--- src/rtl/load_store_unit.sv ---
// Load/store unit: byte/half/word loads and read-modify-write stores against a registered-read word memory.
// Define LSU_MISALIGN_TRAP_EN to fault misaligned half/word accesses instead of ignoring the low address bits.
module load_store_unit #(
  parameter int DATA_W = 32,
  parameter int ROWS   = 64,
  localparam int WA    = $clog2(ROWS)
) (
  input  logic              clk,
  input  logic              rst,
  input  logic              req_valid,
  output logic              req_ready,
  input  logic              req_we,
  input  logic [2:0]        req_funct3,
  input  logic [WA+1:0]     req_addr,
  input  logic [DATA_W-1:0] req_wdata,
  output logic              rsp_valid,
  input  logic              rsp_ready,
  output logic [DATA_W-1:0] rsp_rdata,
  output logic              rsp_err,
  output logic              mem_we,
  output logic [WA-1:0]     mem_waddr,
  output logic [DATA_W-1:0] mem_wdata,
  output logic [WA-1:0]     mem_raddr,
  input  logic [DATA_W-1:0] mem_rdata
);

  typedef enum logic [1:0] {IDLE, RD_WAIT, RESP} state_t;

  state_t              state, state_nxt;
  logic                we_q;
  logic [2:0]          f3_q;
  logic [WA+1:0]       addr_q;
  logic [DATA_W-1:0]   wdata_q;
  logic                acc_err;
  logic [7:0]          byte_sel;
  logic [15:0]         half_sel;
  logic [DATA_W-1:0]   load_val;
  logic [DATA_W-1:0]   store_val;

  always_ff @(posedge clk or posedge rst) begin
    if (rst) state <= IDLE;
    else     state <= state_nxt;
  end

  always_comb begin
    state_nxt = state;
    case (state)
      IDLE:    if (req_valid) state_nxt = RD_WAIT;
      RD_WAIT: state_nxt = RESP;
      RESP:    if (rsp_ready) state_nxt = IDLE;
      default: state_nxt = IDLE;
    endcase
  end

  always_ff @(posedge clk or posedge rst) begin
    if (rst) begin
      we_q    <= 1'b0;
      f3_q    <= 3'b000;
      addr_q  <= '0;
      wdata_q <= '0;
    end else if (state == IDLE && req_valid) begin
      we_q    <= req_we;
      f3_q    <= req_funct3;
      addr_q  <= req_addr;
      wdata_q <= req_wdata;
    end
  end

  // Unsupported encodings and unsigned stores fault; alignment faults only in the trapping build.
  always_comb begin
    acc_err = 1'b0;
    case (f3_q)
      3'b000, 3'b001, 3'b010: acc_err = 1'b0;
      3'b100, 3'b101:         acc_err = we_q;
      default:                acc_err = 1'b1;
    endcase
`ifdef LSU_MISALIGN_TRAP_EN
    if ((f3_q[1:0] == 2'b01 && addr_q[0]) || (f3_q == 3'b010 && addr_q[1:0] != 2'b00))
      acc_err = 1'b1;
`endif
  end

  always_comb begin
    byte_sel = mem_rdata[{addr_q[1:0], 3'b000} +: 8];
    half_sel = mem_rdata[{addr_q[1], 4'b0000} +: 16];
    load_val = '0;
    case (f3_q)
      3'b000:  load_val = {{(DATA_W-8){byte_sel[7]}}, byte_sel};
      3'b001:  load_val = {{(DATA_W-16){half_sel[15]}}, half_sel};
      3'b010:  load_val = mem_rdata;
      3'b100:  load_val = {{(DATA_W-8){1'b0}}, byte_sel};
      3'b101:  load_val = {{(DATA_W-16){1'b0}}, half_sel};
      default: load_val = '0;
    endcase
  end

  // Read-modify-write merge: only the addressed lanes take store data.
  always_comb begin
    store_val = mem_rdata;
    case (f3_q[1:0])
      2'b00:   store_val[{addr_q[1:0], 3'b000} +: 8] = wdata_q[7:0];
      2'b01:   store_val[{addr_q[1], 4'b0000} +: 16] = wdata_q[15:0];
      2'b10:   store_val = wdata_q;
      default: store_val = mem_rdata;
    endcase
  end

  always_ff @(posedge clk or posedge rst) begin
    if (rst) begin
      rsp_rdata <= '0;
      rsp_err   <= 1'b0;
    end else if (state == RD_WAIT) begin
      rsp_rdata <= (we_q || acc_err) ? '0 : load_val;
      rsp_err   <= acc_err;
    end
  end

  assign req_ready = (state == IDLE) && !rst;
  assign rsp_valid = (state == RESP);
  assign mem_raddr = (state == IDLE) ? req_addr[WA+1:2] : addr_q[WA+1:2];
  assign mem_waddr = addr_q[WA+1:2];
  assign mem_wdata = store_val;
  assign mem_we    = (state == RD_WAIT) && we_q && !acc_err && !rst;

endmodule

--- config.mk ---
export PLATFORM = asap7
export DESIGN_NAME = load_store_unit
export DESIGN_NICKNAME = d
export VERILOG_FILES = /design/src/rtl/load_store_unit.sv
export SDC_FILE = /design/constraint.sdc
export NUM_CORES = 1
export LEC_CHECK = 0
export BUFFER_PORTS_ARGS = -buffer_cell BUFx2_ASAP7_75t_R
export CORE_ASPECT_RATIO = 1.75
export CORE_MARGIN = 2.5
export CORE_UTILIZATION = 40
export CORNER = TC
export CTS_CLUSTER_DIAMETER = 30
export DETAILED_ROUTE_END_ITERATION = 6
export GPL_ROUTABILITY_DRIVEN = 0
export PLACE_DENSITY = 0.63
export SLEW_MARGIN = 10
export SYNTH_ARGS = -nofsm -noshare
export SYNTH_HDL_FRONTEND = slang
export SYNTH_SLANG_ARGS = --single-unit
--- constraint.sdc ---
# times in ps, capacitances in fF
create_clock -name clk -period 280 [get_ports clk]
set_clock_uncertainty 5 [all_clocks]
set_input_delay 42 -clock clk [delete_from_list [all_inputs] [get_ports clk]]
set_output_delay 42 -clock clk [all_outputs]
set_load 10 [all_outputs]
==> results.toml <==
[run_status]
status = "finished with violations"
violations = "setup timing"

[drt]
wl_m2_um = 786
avgViaCountPerCell = 6.58
wl_per_cell_um = 2.47
wl_m4_um = 259
wl_m3_mm = 1.21
vias = 6411
drtPass1Iterations = 4
routed.top_layer = "M5"
drtIter0Drc = 252
drc = 0
routed_wl_mm = 2.40
ant_nets = 0

[die]
pin_count = 160
die-area_um2 = 339
fp.dieW_um = 15.0
initial_core_util = 0.408
die_y_um = 22.6
core-area_um2 = 173
rows = 64

[place]
dpl_worst_slack_ps = -34.3
dpl.hpwl_mm = 1.95
dp_cells = 885
port_buffers = 159

[logic_synthesis]
synth_cell_types = 33
postSynthCellCount = 519
synth.avg_cell_area_um2 = 0.136
syn_area_um2 = 70.4
synth_seq_cells = 79
yosys_warnings = 1
synth-seq-area-share = 0.425

[sta]
fin_crit_sh = 1.31
rsz0062_at_grt = "true"
setup_slack_ps = -86.6
fmax_ghz = 2.73
finalSetupViolations = 65
slew_violations = 0
min_period_ps = 367
max_slew.worst_pin.slew_ps = 102
timing_hold_violations_final = 0
max-slew-margin-rel = 0.682

[flow_run]
maxCapViolCount = 0

[hold_path]
hp-class = "in2reg"

[global_route]
grt_pass1_wl_mm = 3.49
grt_pass1_vias = 5995
grt_max_degree = 35
grt.total_usage = 0.0831
overflow = 0

[clocking]
clock_path_buffers = 2
htreeDepth = 3
clock_latency_ps = 66
cts.sinks = 79
cts-buffers-inserted = 9
cts_tree = "done"
path_clk_slew_ps = 27
root_buffer = "BUFx4"

[finish]
drive_above_1_share = 0.521
layout_commonest_cell = "BUFx2"
diodes = 0
syn_to_final_growth_pct = 45.2
final_cells = 974
layout.cells.most_common_list = "BUFx2, INVx1, DFFASRHQNx1, TIEHIx1, BUFx6f"
num-nets-final = 921

[setup_path]
cp_cell_sequence = "BUFx3 -> AO21x1 -> AO21x2 -> AO222x2 -> BUFx6f"
startpoint_type = "flop"
critical_path_class = "reg2out"
slowest_stage = "DFFASRHQNx1"
cp.arrival_ps = 320
path_max_fanout = 7
slowest_delay_ps = 80
end_kind = "output port"
cp_data_required_time_ps = 233

[pwr]
leakage_uw = 0.0826
peakVddDrop_mv = 13.1
power_uw = 3080
p_per_area_nw_per_um2 = 30100
cell usage after synthesis (all sizes together):
cell        n  area (um2)
AO21       68        6.09
OR3         9       0.787
TIEHI       1      0.0437
AO221       8        1.17
INV        90        3.98
OR2         8       0.700
AND4        1       0.117
AOI21      27        3.15
OAI21       1       0.117
AND2        8       0.758
AO22        1       0.131
OA222       8        1.40
AOI22       1       0.146
NAND3       1       0.160
OA21       59        6.02
AO222      23        4.02
OR5         1       0.117
OA33        1       0.146
AND3       25        2.19
NAND2      34        3.15
OR4         1       0.102
NOR2       14        1.22
AO32        2       0.233
BUF        40        3.40
OA211       1       0.117
DFFASRHQN  79        29.9
OAI22       7        1.02
where the power goes:
group          leakage [uW]  internal, uW  switching [uW]
registers            0.0134           459            76.8
clock network       0.00195          80.9             127
logic                0.0673          1000            1340
what timing repair did:
action,in CTS,in global routing
cloned,3,2
setup endpoints to repair,65,72
setup buffers,14,4
endpoints found under the hold margin,72,0
pin swaps,19,10
resized for setup,145,9
hold buffers,53,0
stage by stage:
| stage | hold slack, ps | TNS, ps | util | cell area, um2 |
|---|---|---|---|---|
| 2_1_floorplan | 47.7 | -70.7 | - | 74.9 |
| 3_3_place_gp | 54.1 | -674 | 0.527 | 90.9 |
| 3_5_place_dp | 55.2 | -766 | 0.527 | 90.9 |
| 4_1_cts | 2.99 | -3202 | 0.589 | 102 |
| 5_1_grt | 0.786 | -3576 | 0.592 | 102 |
| 6_report | 5.91 | -2929 | 0.592 | 102 |
worst max-delay path: cells and delay by family, from the launching register on:
family / cells / cell delay (ps)
buffers and inverters: 2 / 59
DFF: 1 / 80
AOI/OAI and AO/OA: 3 / 110
cells by family (layout without fill, tap and decap cells):
kind of cell | Yosys count | count (layout) | synth area share
DFF | 79 | 79 | 0.425
buffers and inverters | 130 | 379 | 0.105
AOI/OAI and AO/OA | 207 | 207 | 0.337
other | 1 | 79 | 0.000621
and+or+nand+nor | 102 | 102 | 0.132
layout make-up:
class,instances,area [um2]
clock inverter,6,0.539
multi-input combinational,309,34.0
fill,938,70.4
tie,79,3.46
tap,128,3.73
inverter,90,4.07
timing repair inverter,1,0.0583
clock buffer,10,1.09
sequential,79,29.9
timing repair buffer,272,25.3
worst paths after layout:
kind	cells after the start	from	end	slack, ps
setup / recovery	5	addr_q[1]	mem_wdata[18]	-87
hold / removal	3	req_wdata[24]	wdata_q[24]	6
setup reg to reg	7	addr_q[1]	rsp_rdata[7]	-11
hold reg to reg	1	rsp_err	rsp_err	53
max in group asynchronous	4	rst	rsp_rdata[6]	171
min in group asynchronous	3	rst	state[1]	9
state kept, by name, summed over array words and instances (netlist names):
name,cells
rsp_rdata,32
f3_q,3
addr_q,8
state,2
we_q,1
rsp_err,1
wdata_q,32
metal layers:
layer  track usage  vias to the layer above
M7               0                        -
M6               0                        0
M5          0.0358                        0
M4          0.0377                      108
M3           0.178                      432
M2           0.152                     3502
M1               -                     2369
(Power assumes the default switching activity.)
